==> src/rtl/dds_pkg.sv <==
// Shared constants and types for the DDS waveform source and its lookup ROMs.
package dds_pkg;

  localparam int         LUT_ADDR_W = 8;
  localparam logic [7:0] MIDSCALE   = 8'h80;

  typedef enum logic [1:0] {
    WAVE_SAW = 2'd0,
    WAVE_TRI = 2'd1,
    WAVE_SQR = 2'd2,
    WAVE_SIN = 2'd3
  } wave_sel_t;

endpackage

==> src/rtl/sine_qlut.sv <==
// Quarter-wave sine ROM: q[i] = round(127 * sin(pi/2 * i/64)), combinational.
module sine_qlut (
  input  logic [5:0] addr,
  output logic [6:0] q
);

  always_comb begin
    q = 7'd0;
    case (addr)
      6'd0:  q = 7'd0;    6'd1:  q = 7'd3;    6'd2:  q = 7'd6;    6'd3:  q = 7'd9;
      6'd4:  q = 7'd12;   6'd5:  q = 7'd16;   6'd6:  q = 7'd19;   6'd7:  q = 7'd22;
      6'd8:  q = 7'd25;   6'd9:  q = 7'd28;   6'd10: q = 7'd31;   6'd11: q = 7'd34;
      6'd12: q = 7'd37;   6'd13: q = 7'd40;   6'd14: q = 7'd43;   6'd15: q = 7'd46;
      6'd16: q = 7'd49;   6'd17: q = 7'd51;   6'd18: q = 7'd54;   6'd19: q = 7'd57;
      6'd20: q = 7'd60;   6'd21: q = 7'd63;   6'd22: q = 7'd65;   6'd23: q = 7'd68;
      6'd24: q = 7'd71;   6'd25: q = 7'd73;   6'd26: q = 7'd76;   6'd27: q = 7'd78;
      6'd28: q = 7'd81;   6'd29: q = 7'd83;   6'd30: q = 7'd85;   6'd31: q = 7'd88;
      6'd32: q = 7'd90;   6'd33: q = 7'd92;   6'd34: q = 7'd94;   6'd35: q = 7'd96;
      6'd36: q = 7'd98;   6'd37: q = 7'd100;  6'd38: q = 7'd102;  6'd39: q = 7'd104;
      6'd40: q = 7'd106;  6'd41: q = 7'd107;  6'd42: q = 7'd109;  6'd43: q = 7'd111;
      6'd44: q = 7'd112;  6'd45: q = 7'd113;  6'd46: q = 7'd115;  6'd47: q = 7'd116;
      6'd48: q = 7'd117;  6'd49: q = 7'd118;  6'd50: q = 7'd120;  6'd51: q = 7'd121;
      6'd52: q = 7'd122;  6'd53: q = 7'd122;  6'd54: q = 7'd123;  6'd55: q = 7'd124;
      6'd56: q = 7'd125;  6'd57: q = 7'd125;  6'd58: q = 7'd126;  6'd59: q = 7'd126;
      6'd60: q = 7'd126;  6'd61: q = 7'd127;  6'd62: q = 7'd127;  6'd63: q = 7'd127;
      default: q = 7'd0;
    endcase
  end

endmodule

==> src/rtl/dds_wave_gen.sv <==
// DDS waveform source: phase accumulator plus saw/triangle/square/sine mapping,
// two-stage pipeline from the Sample_En tick to DA_Data/Data_Valid.
module dds_wave_gen
  import dds_pkg::*;
#(
  parameter int                 PHASE_W = 24,
  parameter logic [PHASE_W-1:0] FTW_RST = PHASE_W'(24'h010000)
) (
  input  logic               CLK,
  input  logic               RSTn,
  input  logic               Sample_En,
  input  logic [PHASE_W-1:0] FTW_In,
  input  logic               FTW_Load,
  input  logic [1:0]         Wave_Sel,
  output logic [7:0]         DA_Data,
  output logic               Data_Valid,
  output logic               Phase_Wrap
);

  logic [PHASE_W-1:0]    ftw_shadow;
  logic [PHASE_W-1:0]    ftw_eff;
  logic [PHASE_W-1:0]    phase_p1;
  logic                  carry_p1;
  wave_sel_t             wave_p1;
  logic                  vld_p1;
  logic [LUT_ADDR_W-1:0] lut_a;
  logic [5:0]            q_addr;
  logic [6:0]            q_val;
  logic [7:0]            data_p2;
  logic                  vld_p2;
  logic                  wrap_p2;

  function automatic logic [7:0] wave_map(input wave_sel_t w, input logic [7:0] a,
                                          input logic [6:0] q);
    case (w)
      WAVE_SAW: return a;
      WAVE_TRI: return a[7] ? ~{a[6:0], 1'b0} : {a[6:0], 1'b0};
      WAVE_SQR: return a[7] ? 8'h00 : 8'hFF;
      default:  return a[7] ? (8'd127 - {1'b0, q}) : (8'd128 + {1'b0, q});
    endcase
  endfunction

  // The shadow is copied to the active word on every tick, so the add can use
  // the post-copy value directly; a coincident load bypasses the shadow.
  assign ftw_eff = FTW_Load ? FTW_In : ftw_shadow;

  assign lut_a  = phase_p1[PHASE_W-1 -: LUT_ADDR_W];
  assign q_addr = lut_a[6] ? ~lut_a[5:0] : lut_a[5:0];

  sine_qlut u_qlut (
    .addr (q_addr),
    .q    (q_val)
  );

  always_ff @(posedge CLK or negedge RSTn) begin
    if (!RSTn) begin
      ftw_shadow <= FTW_RST;
      phase_p1   <= '0;
      carry_p1   <= 1'b0;
      wave_p1    <= WAVE_SAW;
      vld_p1     <= 1'b0;
      data_p2    <= MIDSCALE;
      vld_p2     <= 1'b0;
      wrap_p2    <= 1'b0;
    end else begin
      if (FTW_Load) ftw_shadow <= FTW_In;
      // stage 1: accumulate and latch the waveform selection
      if (Sample_En) begin
        {carry_p1, phase_p1} <= {1'b0, phase_p1} + {1'b0, ftw_eff};
        wave_p1              <= wave_sel_t'(Wave_Sel);
      end
      vld_p1 <= Sample_En;
      // stage 2: map updated phase to the output sample
      if (vld_p1) data_p2 <= wave_map(wave_p1, lut_a, q_val);
      vld_p2  <= vld_p1;
      wrap_p2 <= vld_p1 & carry_p1;
    end
  end

  assign DA_Data    = data_p2;
  assign Data_Valid = vld_p2;
  assign Phase_Wrap = wrap_p2;

endmodule

==> config.mk <==
export PLATFORM = ihp-sg13g2
export DESIGN_NAME = dds_wave_gen
export DESIGN_NICKNAME = d
export VERILOG_FILES = /design/src/rtl/dds_pkg.sv /design/src/rtl/sine_qlut.sv /design/src/rtl/dds_wave_gen.sv
export SDC_FILE = /design/constraint.sdc
export NUM_CORES = 1
export LEC_CHECK = 0
export BUFFER_PORTS_ARGS = -buffer_cell sg13g2_buf_2
export CORE_ASPECT_RATIO = 0.9
export CORE_UTILIZATION = 45
export CTS_BUF_LIST = sg13g2_buf_8
export CTS_CLUSTER_SIZE = 7
export DETAILED_ROUTE_END_ITERATION = 8
export PLACE_DENSITY = 0.68
export SLEW_MARGIN = 10
export SYNTH_ARGS = -nofsm -noshare
export SYNTH_HDL_FRONTEND = slang
export SYNTH_SLANG_ARGS = --single-unit
==> constraint.sdc <==
create_clock -name CLK -period 3.41 [get_ports CLK]
set_input_delay 1.023 -clock CLK [delete_from_list [all_inputs] [get_ports CLK]]
set_output_delay 1.023 -clock CLK [all_outputs]
set_load 0.005 [all_outputs]
Word-level counts from Yosys, hierarchy flattened:

Memories as Yosys holds them, arrays and structs flattened.
Cells that the tools add are included.

* bits in read-only memories: 448
* bits in registers: 62
* memories kept: 1

* multiplexer cells: 6
* add/sub/neg operators: 3
* reductions and logical operators: 1
* bitwise gates (word level): 3
* equality and inequality tests: 2

Memories
* (name not given): depth 64, width 7, rd ports 1, clocked after Yosys merged registers in 0, wr ports 0, line sine_qlut.sv:9 `case (addr)`

Operators by type and width (number)
* adder 24 x 24 -> 25 bit: 1
* 2-to-1 mux 24 bit: 1
* 2-to-1 mux 8 bit: 3
* case mux 8 bit (3 select lines): 1
* adder 8 x 7 -> 8 bit (first input constant): 1
* inverter 8 bit: 1
* subtractor 7 x 7 -> 8 bit (first input constant): 1
* 2-to-1 mux 6 bit: 1
* inverter 6 bit: 1
* equality test 2 x 1 -> 1 bit (second input constant): 1
* equality test 2 bit (second input constant): 1
* zero test 2 bit: 1
* AND 1 bit: 1

Logic depth before layout (Yosys ltp):

Gate-level depths: netlist (run 1).
An unclocked memory read counts as a cell.

* word-level depth: 6
* gate-level depth with buffers: 16

Hierarchy:

Synthesis (run 1) repeated with hierarchy kept, for this count alone.

* cells, all modules: 557
* area total of the unflattened synthesis: 8256.5 µm²

Modules (own cells, without submodules)
* dds_wave_gen: area an instance 7153.5 µm², instances 1, cells an instance 449, seq. area each 3037.3 µm²
* sine_qlut: area an instance 1103.0 µm², instances 1, cells an instance 108, seq. area each 0.0 µm²

Least setup slack after synthesis (run 1):

No wires, ideal clock.

* kind: input to register
* from: input FTW_Load
* to: register carry_p1
* path slack: 593 ps
* arrival: 2686 ps
* stages: 15
* library setup time: 131 ps
* cells stage by stage: buf_16 buf_16 buf_16 buf_16 mux2_2 a21o_1 a22oi_1 a21oi_2 nor3_2 o21ai_1 a22oi_1 o21ai_1 a221oi_1 or3_1 nand4_1

* longest elaborated chain between the ends: 2

Ends and longest elaborated chain
* from (decl): line dds_wave_gen.sv:13 `input logic FTW_Load,`
* 2-to-1 mux 24 bit
* named net ftw_eff[10]: line dds_wave_gen.sv:21 `logic [PHASE_W-1:0] ftw_eff;`
* adder 24 x 24 -> 25 bit: line dds_wave_gen.sv:69 `{carry_p1, phase_p1} <= {1'b0, phase_p1} + {1'b0, ftw_eff};`
* to (signal assigned): line dds_wave_gen.sv:69
* to (decl): line dds_wave_gen.sv:23 `logic carry_p1;`

The timed path passes the listed nets, and every way through them passes these cells.
A chain may end at the register's enable or synchronous reset.

Worst setup path in the final report (run 1):

Ends and elaborated chain as after synthesis.

==> metrics.md, run 1 <==
| Metric | Value |
|---|---|
| Row cnt | 35 |
| CTS Buf Count | 17 |
| Critical path, cell by cell | buf_2 -> buf_2 -> buf_1 -> nor2b_1 -> a21oi_2 -> inv_1 -> o21ai_1 -> nand3_1 -> and2_1 -> a21oi_1 -> o21ai_1 -> a22oi_1 -> o21ai_1 -> a221oi_1 -> or3_1 -> nand4_1 |
| Final instance area | 9740 um2 |
| Clk root buf | buf_8 |
| Die height | 171 um |
| Maxcap violations | 0 |
| CTS Hold Bufs | 0 |
| Critical path fanouts, max | 8 |
| Worst-Margin Slew | 0.332 ns |
| Syn_nets | 697 |
| First-pass GRT wire length | 28.0 mm |
| Clk buf depth | 2 |
| Setup TNS | 0 ns |
| Crit-path slowest cell | a221oi_1 |
| Hpwl dp | 13.3 mm |
| Slew HR | 0.868 |
| GRT Total Usage | 0.0744 |
| Post-layout utilization of the core | 0.490 |
| Status | complete, but fails checks |
| Worst vdd ir | 4.27 mV |
| Synth top cells by count | o21ai_1, nand2_1, dfrbpq_1, nor2_1, a21oi_1 |
| Layout area overhead | 5.98% |
| DP Area | 9330 um2 |
| Drt drc | 0 |
| H-tree depth | 4 |
| Hold path depth | 1 |
| Routed WL per cell | 23.4 um |
| Synth warn | 1 |
| Initial antenna violation count | 0 |
| CP top delay family | compound AO/OA/AOI/OAI gates |
| Most frequent cell after synthesis | o21ai_1 |
| WS Path Type | input pin to flop |
| CTS tree | built |
| Post-CTS setup buffers | 0 |
| N_taps | 0 |
| GP Congestion | 0.494 |
| Final cell count without fillers | 734 |
| Yosys reg bits | 62 |
| Power Dens Cells | 404 nW/um2 |
| Critical path launch point type | input pin |
| Vias | 4,827 |
| RSZ-0062 raised after global routing | false |
| Buffers added on ports | 39 |
| Post-synth top area cell | dfrbpq_1 |
| Detail Route Antenna Nets | 0 |
| Core Region | 19,900 um2 |
| DRT iter0 DRCs | 382 |
| Number of cells on the critical path | 16 |
| Yosys cell types | 36 |
| Final-report max-slew violation count | 0 |
| Worst skew pair latency | 0.23 ns |
| # clock sinks | 62 |
| Post-synthesis area per instance | 13.8 um2 |
| Fmax | 333 MHz |
| Worst min path class | flop to flop |
| Post-Synthesis Cells | 667 |
| Register clock-pin slew on the reported worst setup and hold paths | 0.03 ns |
| Sequential element share of the synthesized area | 0.330 |
| Final clock skew | 0.00313 ns |
| Die width | 186 um |
| CP bufs+invs | 4 |
| Max-fanout violation count | 1 |
| Largest net degree at the start of global routing | 17 |
| Worst EP required | 3.51 ns |
| Grt total ovfl | 0 |
| Share of layout cells above drive strength 1 | 0.113 |
| Leak Pwr | 681 nW |
| Ys flop type | dfrbpq_1 |
| Die footprint | 31,700 um2 |
| Vias in the first global route | 4,717 |
| # resized after CTS | 0 |
| Initial core utilization | 0.462 |
| Placed Cells incl. Taps | 715 |
| Worst setup EP type | flop |
| Violated checks | max-fanout violations |
| Post-synth top area share | 0.330 |
| Diodes inserted | 0 |
| Cell mode on critical path | o21ai_1 |
| Final net count | 764 |
| Final period utilization | 0.882 |
| DRT Wirelength | 17.2 mm |
| Final Setup Violations | 0 |
| Synth area leaders | dfrbpq_1, o21ai_1, xnor2_1 |
| Max incr delay on CP | 0.25 ns |
| Worst EP arrival | 3.10 ns |
| Endpoints failing hold | 0 |
| Via density | 6.58 |
| I/O pins | 40 |
| Post-Syn Area | 9190 um2 |
| Min Tclk post-route | 3.01 ns |
| Worst reg-to-reg path cell count | 13 |
| First-pass DRT Iterations | 5 |
==> flip-flops by register name, indices dropped and copies added, names as in the netlist <==
register    count
Data_Valid      1
ftw_shadow     24
Phase_Wrap      1
wave_p1         2
vld_p1          1
DA_Data         8
carry_p1        1
phase_p1       24
==> logic make-up (layout without fill, tap and decap cells) <==
group,after synthesis,after routing,share of synthesized area
simple gates,260,260,0.245
buf+inv,88,155,0.0955
xor+xnor,52,52,0.0821
flops,62,62,0.330
compound gates,181,181,0.197
mux,24,24,0.0501
==> worst paths after layout <==
check	startpoint	endpoint	slack (ns)
max in group asynchronous	RSTn	phase_p1[19]	1.63
min in group asynchronous	RSTn	ftw_shadow[0]	1.04
max	FTW_Load	carry_p1	0.40
max reg2reg	ftw_shadow[13]	carry_p1	1.34
min reg2reg	carry_p1	Phase_Wrap	0.28
min	carry_p1	Phase_Wrap	0.28
==> layout make-up <==
cell class | instances | area, um2
Sequential cell | 62 | 3040
Inverter | 25 | 136
Clock buffer | 17 | 401
Clock inverter | 2 | 10.9
Multi-Input combinational cell | 517 | 5280
Fill cell | 1197 | 10100
Timing Repair Buffer | 111 | 880
==> cell usage in the layout (no fill, tap or decap), types with 4 or more instances in the layout <==
master,Yosys,final
a21oi_2,4,4
xnor2_1,42,42
nand3_1,30,30
nand4_1,12,12
buf_8,1,17
xor2_1,10,10
or3_1,4,4
nand2_1,71,71
a21o_1,17,17
buf_2,4,41
nand2b_1,17,17
nand3b_1,7,7
buf_1,39,70
a22oi_1,21,21
inv_1,25,27
nor2_1,59,59
mux2_2,14,14
nor2b_1,12,12
or2_1,7,7
and2_1,15,15
o21ai_1,76,76
nor3_1,12,12
mux2_1,10,10
a21oi_1,54,54
a221oi_1,9,9
dfrbpq_1,62,62
==> through the flow <==
step	hold WS [ns]	setup WS, ns	total power, mW
after floorplan	0.230	0.593	2.93
after global placement	0.270	0.270	3.29
after detailed placement	0.271	0.175	3.34
after CTS	0.274	0.416	3.92
after global routing	0.290	0.192	4.21
final	0.275	0.403	3.94
==> per-layer routing <==
metal / wire (um) / GRT usage
Metal5: 33 / 0
Metal4: 659 / 0
Metal3: 7840 / 0.120
Metal2: 8650 / 0.184
==> power by group <==
part | total [mW] | internal, mW | switching [mW]
clock | 0.567 | 0.363 | 0.204
sequential | 1.45 | 1.29 | 0.155
combinational | 1.92 | 0.783 | 1.14
total | 3.94 | 2.44 | 1.50
Power figures use the tool's default switching activity.
==> run 2, diff against run 1 <==
ABC_AREA = 1   (was default)
CTS_CLUSTER_DIAMETER = 100   (was default)
PLACE_DENSITY = 0.69   (was 0.68)
==> metrics.md, run 2 <==
| Metric | Value |
|---|---|
| Status | complete, but fails checks |
| Violated checks | max-fanout violations |
| Crit-path slowest cell | o21ai_1 |
| I/O pins | 40 (unchanged) |
| Power Dens Cells | 449 nW/um2 (+11%) |
| N_taps | 0 (unchanged) |
| Setup TNS | 0 ns (unchanged) |
| Layout area overhead | 10.3% |
| Initial core utilization | 0.468 (+0.00577) |
| Core Region | 15,700 um2 (-21%) |
| Endpoints failing hold | 0 (unchanged) |
| Synth area leaders | dfrbpq_1, nand2_1, nor2_1 |
| Synth warn | 1 (unchanged) |
| Sequential fraction of design power | 0.376 (+0.008) |
| Vias in the first global route | 3,591 (-24%) |
| Sw Share | 0.371 (-0.00919) |
| RSZ-0062 raised after global routing | false |
| Post-synth top area cell | dfrbpq_1 |
| Ys flop type | dfrbpq_1 |
| Final-report max-slew violation count | 0 (unchanged) |
| Clock group share of total power | 0.156 (+0.012) |
| Most frequent cell after synthesis | nand2_1 |
| CTS Buf Count | 17 (unchanged) |
| Grt total ovfl | 0 (unchanged) |
| First-pass DRT Iterations | 4 (-1) |
| Detail Route Antenna Nets | 0 (unchanged) |
| Fmax | 350 MHz (+5.1%) |
| Share of layout cells above drive strength 1 | 0.141 (+0.0281) |
| Die footprint | 26,600 um2 (-16%) |
| Min Tclk post-route | 2.86 ns (-0.146 ns) |
| Row cnt | 31 (-11%) |
| Net Switching | 1.36 mW (-9.5%) |
| Critical path launch point type | input pin |
| Total Power | 3.66 mW (-7.2%) |
| Slew HR | 0.874 (+0.00681) |
| Clk root buf | buf_8 |
| Final net count | 632 (-17%) |
| Mux contribution to synthesized area | 0.0492 (-0.000927) |
| P_int | 2.30 mW (-5.9%) |
| GP Congestion | 0.463 (-6.2%) |
| Sequential element share of the synthesized area | 0.412 (+0.0815) |
| Worst vdd ir | 8.78 mV (+110%) |
| Worst skew pair latency | 0.22 ns (about the same) |
| XOR/XNOR Fraction of Synth Area | 0.0669 (-0.0152) |
| Final instance area | 8130 um2 (-17%) |
| Simple-gate share of the synthesized area | 0.267 (+0.0222) |
| Worst-Margin Slew | 0.315 ns (-0.0171 ns) |
| Post-CTS setup buffers | 0 (unchanged) |
| Post-Synthesis Cells | 539 (-19%) |
| Worst min path class | flop to flop |
| First-pass GRT wire length | 20.1 mm (-28%) |
| Routed WL per cell | 20.1 um (-14%) |
| Die height | 156 um (-8.3%) |
| Hold path depth | 0 (-1) |
| Syn_nets | 569 (-18%) |
| # resized after CTS | 0 (unchanged) |
| Yosys reg bits | 62 (unchanged) |
| Place WS | 0.307 ns (+0.132 ns) |
| Yosys cell types | 25 (-31%) |
| CTS tree | built |
| Hpwl dp | 9.54 mm (-28%) |
| Fillers | 933 (-22%) |
| Worst EP arrival | 2.97 ns (-0.13 ns) |
| Drt drc | 0 (unchanged) |
| Leak Pwr | 517 nW (-24%) |
| Die width | 170 um (-8.5%) |
| Diodes inserted | 0 (unchanged) |
| Largest net degree at the start of global routing | 17 (unchanged) |
| Post-synth top area share | 0.412 (+0.0815) |
| Via density | 5.90 (-10%) |
| Maxcap violations | 0 (unchanged) |
| Critical path fanouts, max | 7 (-1) |
| Post-synthesis area per instance | 13.7 um2 (-0.73%) |
| Worst setup EP type | flop |
| DRT Wirelength | 12.1 mm (-30%) |
| Most frequent cells in the layout | nand2_1, nor2_1, dfrbpq_1, inv_1, a21oi_1 |
| Vias | 3,551 (-26%) |
| Commonest non-fill, non-tap cell in the layout | nand2_1 |
| # clock sinks | 62 (unchanged) |
| DP Area | 7720 um2 (-17%) |
| WS Path Type | input pin to flop |
| Largest family of logic cells by synthesized area | simple AND/OR/NAND/NOR gates |
| Buffers added on ports | 39 (unchanged) |
| Cell mode on critical path | nand2_2 |
| Compound-Gate Fraction of Synth Area | 0.134 (-0.0636) |
| Final period utilization | 0.839 (-0.0427) |
| Post-Syn Area | 7370 um2 (-20%) |
| Hold_ws | 0.248 ns (-0.0267 ns) |
| Final Setup Violations | 0 (unchanged) |
| Final worst slack | 0.549 ns (+0.146 ns) |
| GRT Total Usage | 0.0645 (-0.00996) |
| Clk buf depth | 2 (unchanged) |
| Max incr delay on CP | 0.19 ns (-0.06 ns) |
| Worst reg-to-reg path cell count | 27 (+14) |
| Initial antenna violation count | 0 (unchanged) |
| Max-fanout violation count | 1 (unchanged) |
| Comb pwr share | 0.467 (-0.021) |
| Register clock-pin slew on the reported worst setup and hold paths | 0.03 ns (about the same) |
| DRT iter0 DRCs | 157 (-59%) |
| CTS Hold Bufs | 0 (unchanged) |
| Synth top cells by count | nand2_1, nor2_1, dfrbpq_1, inv_1, a21oi_1 |
| Final clock skew | 0.00582 ns (+0.00270 ns) |
| H-tree depth | 4 (unchanged) |
| Worst EP required | 3.52 ns (about the same) |
run 2: cell types whose count changed in the layout (fill, tap and decap cells not counted), moves of 13 or more:
cell	change
inv_1	+35
mux2_2	-14
o21ai_1	-49
nand2_1	+14
buf_1	-44
nand2_2	+27
a21o_1	-13
xnor2_1	-21
run 2: worst paths after layout:
path / startpoint / slack, ns / end
min reg2reg: vld_p1 / 0.25 / Data_Valid
max in group asynchronous: RSTn / 1.66 / phase_p1[1]
max reg2reg: ftw_shadow[2] / 1.28 / phase_p1[22]
min in group asynchronous: RSTn / 1.02 / phase_p1[8]
min: vld_p1 / 0.25 / Data_Valid
max: FTW_Load / 0.55 / phase_p1[22]
run 2: critical path: cells and delay by family:
| family | cells | cell delay (ns) |
|---|---|---|
| and+or+nand+nor | 27 | 1.64 |
| AOI/OAI and AO/OA | 1 | 0.19 |
| buffers and inverters | 2 | 0.13 |
run 2: metal layers:
metal	GRT usage	up-vias	part of all wire	routed length (um)
Metal5	0	-	0	0
Metal2	0.157	1570	0.53	6430
Metal4	0	0	0.020	238
Metal3	0.107	67	0.45	5410
Metal1	-	1914	-	-
run 2: final cells by class:
cell class	count	area [um2]	share of cell area
Multi-Input combinational cell	395	3810	0.468
Sequential cell	62	3040	0.373
Timing Repair Buffer	65	543	0.0667
Clock buffer	17	401	0.0493
Inverter	61	334	0.0410
Clock inverter	2	10.9	0.00134
run 2: kinds of logic after synthesis:
kind of cell    after synthesis
compound gates              100
xor+xnor                     34
simple gates                241
buf+inv                      82
mux                          20
flops                        62
run 2: per-stage QoR:
step,utilization,std cells
after detailed placement,0.490,583
after CTS,0.516,602
after global routing,0.516,602
after floorplan,-,539
final,0.516,602
after global placement,0.490,583
run 2: power groups by stage:
| stage | sequential [mW] | clock [mW] | combinational (mW) |
|---|---|---|---|
| 2_1_floorplan | 1.33 | 0 | 1.38 |
| 3_3_place_gp | 1.38 | 0 | 1.65 |
| 3_5_place_dp | 1.39 | 0 | 1.68 |
| 4_1_cts | 1.38 | 0.583 | 1.69 |
| 5_1_grt | 1.40 | 0.612 | 1.93 |
| 6_report | 1.38 | 0.571 | 1.71 |
==> run 3, diff against run 2 <==
PLACE_DENSITY = 0.72   (was 0.69)
clock period = 2.3 ns   (was 3.41 ns; I/O delays follow)
==> metrics.md, run 3 (synthesis results as in run 2) <==
| Metric | Value |
|---|---|
| WS Path Type | input pin to flop |
| Worst vdd ir | 17.2 mV (+95%) |
| Core Region | 15,700 um2 (unchanged) |
| Die width | 170 um (unchanged) |
| Leak Pwr | 473 nW (-8.5%) |
| Maxcap violations | 0 (unchanged) |
| Most frequent cells in the layout | buf_1, nand2_1, nor2_1 |
| Buffers added on ports | 39 (unchanged) |
| DRT iter0 DRCs | 213 (+36%) |
| First-pass DRT Iterations | 4 (unchanged) |
| DRT Wirelength | 14.4 mm (+19%) |
| Die height | 156 um (unchanged) |
| Diodes inserted | 0 (unchanged) |
| Clk buf depth | 2 (unchanged) |
| Final worst slack | -0.189 ns (-0.738 ns) |
| First-pass GRT wire length | 22.9 mm (+14%) |
| Worst min path class | flop to flop |
| Power Dens Cells | 654 nW/um2 (+46%) |
| Routed WL per cell | 20.3 um (+0.97%) |
| Vias | 4,048 (+14%) |
| Critical path fanouts, max | 6 (-1) |
| Worst EP required | 2.40 ns (-1.12 ns) |
| Clk root buf | buf_8 |
| Largest net degree at the start of global routing | 17 (unchanged) |
| Layout area overhead | 23.9% |
| Vias in the first global route | 4,044 (+13%) |
| Commonest non-fill, non-tap cell in the layout | buf_1 |
| CTS Buf Count | 17 (unchanged) |
| Fillers | 857 (-8.1%) |
| Worst setup EP type | flop |
| Max-fanout violation count | 1 (unchanged) |
| Fmax | 402 MHz |
| N_taps | 0 (unchanged) |
| Worst skew pair latency | 0.22 ns (about the same) |
| CTS tree | built |
| Die footprint | 26,600 um2 (unchanged) |
| Drt drc | 0 (unchanged) |
| Hold wc startpoint | vld_p1 |
| Min Tclk post-route | 2.49 ns |
| Final clock skew | 0.00637 ns (+0.000545 ns) |
| Row cnt | 31 (unchanged) |
| GP Congestion | 0.468 (+0.97%) |
| GRT Total Usage | 0.0739 (+0.00941) |
| Critical path launch point type | input pin |
| Worst EP arrival | 2.59 ns (-0.38 ns) |
| Final instance area | 9130 um2 (+12%) |
| Hold_ws | 0.244 ns (-0.00469 ns) |
| Initial antenna violation count | 0 (unchanged) |
| Share of layout cells above drive strength 1 | 0.156 (+0.0151) |
| Hpwl dp | 10.2 mm (+7.0%) |
| DP Area | 8200 um2 (+6.2%) |
| Setup crit start | FTW_Load |
| Via density | 5.70 (-3.3%) |
| Register clock-pin slew on the reported worst setup and hold paths | 0.03 ns (about the same) |
| # clock sinks | 62 (unchanged) |
| RSZ-0062 raised after global routing | true |
| Status | complete, but fails checks |
| Final Setup Violations | 10 (+10) |
| I/O pins | 40 (unchanged) |
| Final-report max-slew violation count | 0 (unchanged) |
| Worst-Margin Slew | 0.307 ns (-0.00846 ns) |
| Violated checks | max-fanout violations, negative setup slack |
| Detail Route Antenna Nets | 0 (unchanged) |
| H-tree depth | 4 (unchanged) |
| Final net count | 740 (+17%) |
| Reg2Reg Launch Point | ftw_shadow[2] |
| Endpoints failing hold | 0 (unchanged) |
| Initial core utilization | 0.468 (unchanged) |
| Final period utilization | 1.08 |
| Slew HR | 0.878 (+0.00337) |
| Grt total ovfl | 0 (unchanged) |
run 3: cell types whose count changed in the layout (fill, tap and decap cells not counted), moves of 3 or more:
cell     delta
nand2_1     -9
buf_2       +5
a21oi_1     -3
a21oi_2     +3
nand2_2     +9
buf_8       +6
buf_1      +95
run 3: stage by stage:
step                std cells  setup slack (ns)  total power [mW]  utilization  setup TNS, ns
floorplan                 539            -0.168              4.02            -         -0.771
global placement          645            -0.311              4.63        0.521          -2.21
detailed placement        645            -0.345              4.73        0.521          -2.38
CTS                       717           -0.0246              5.79        0.574        -0.0299
global route              710            -0.360              6.43        0.580          -2.89
finish                    710            -0.189              5.97        0.580          -1.33
run 3: critical path: stages:
cell and delay [ns]:
buf_16 0.06, o21ai_1 0.16, xnor2_1 0.18, nand2_2 0.10
nand2_2 0.05, nand2_2 0.07, nand2_2 0.05, nand2b_2 0.05
nand3_1 0.05, nand4_1 0.10, nand2_1 0.07, nand3_1 0.10
nand2_2 0.05, nand3_1 0.10, nand2_2 0.05, nand2_2 0.05
nand2_2 0.04, nand2_2 0.05, nand2_2 0.04, nand3_1 0.09
nand2_2 0.08, nand2_2 0.05, nand2_2 0.05, nand2_2 0.04
nand2_1 0.04, nand3_1 0.07, nand2_1 0.04
run 3: area by class of cell:
cell class | instances | area, um2 | area share
Clock inverter | 2 | 10.9 | 0.00119
Timing Repair Buffer | 173 | 1480 | 0.162
Clock buffer | 17 | 401 | 0.0439
Sequential cell | 62 | 3040 | 0.333
Multi-Input combinational cell | 395 | 3860 | 0.423
Inverter | 61 | 345 | 0.0377
run 3: what timing repair did:
item / CTS / global route
hold buffers: 0 / 0
hold endpoints to repair: 0 / 0
endpoints found under the setup margin: 6 / 12
pin swaps: 4 / 6
gates resized for setup: 5 / 20
setup buffers: 53 / 8
run 3: metal layers:
layer / wire [um] / track usage
Metal2: 7860 / 0.193
Metal3: 5730 / 0.111
Metal4: 802 / 0.00208
Metal5: 0 / 0
run 3: report_power, final:
| group | switching, mW | internal, mW | total (mW) |
|---|---|---|---|
| clock | 0.300 | 0.538 | 0.838 |
| sequential | 0.165 | 1.88 | 2.04 |
| combinational | 1.76 | 1.34 | 3.09 |
| total | 2.22 | 3.75 | 5.97 |
run 3: path summary, 6_finish.rpt:
check	slack (ns)	to	cells after the start
max	-0.19	phase_p1[22]	27
min	0.24	Data_Valid	0
max reg2reg	0.15	phase_p1[22]	27
min reg2reg	0.24	Data_Valid	0
max in group asynchronous	1.05	phase_p1[17]	3
min in group asynchronous	0.71	phase_p1[7]	1
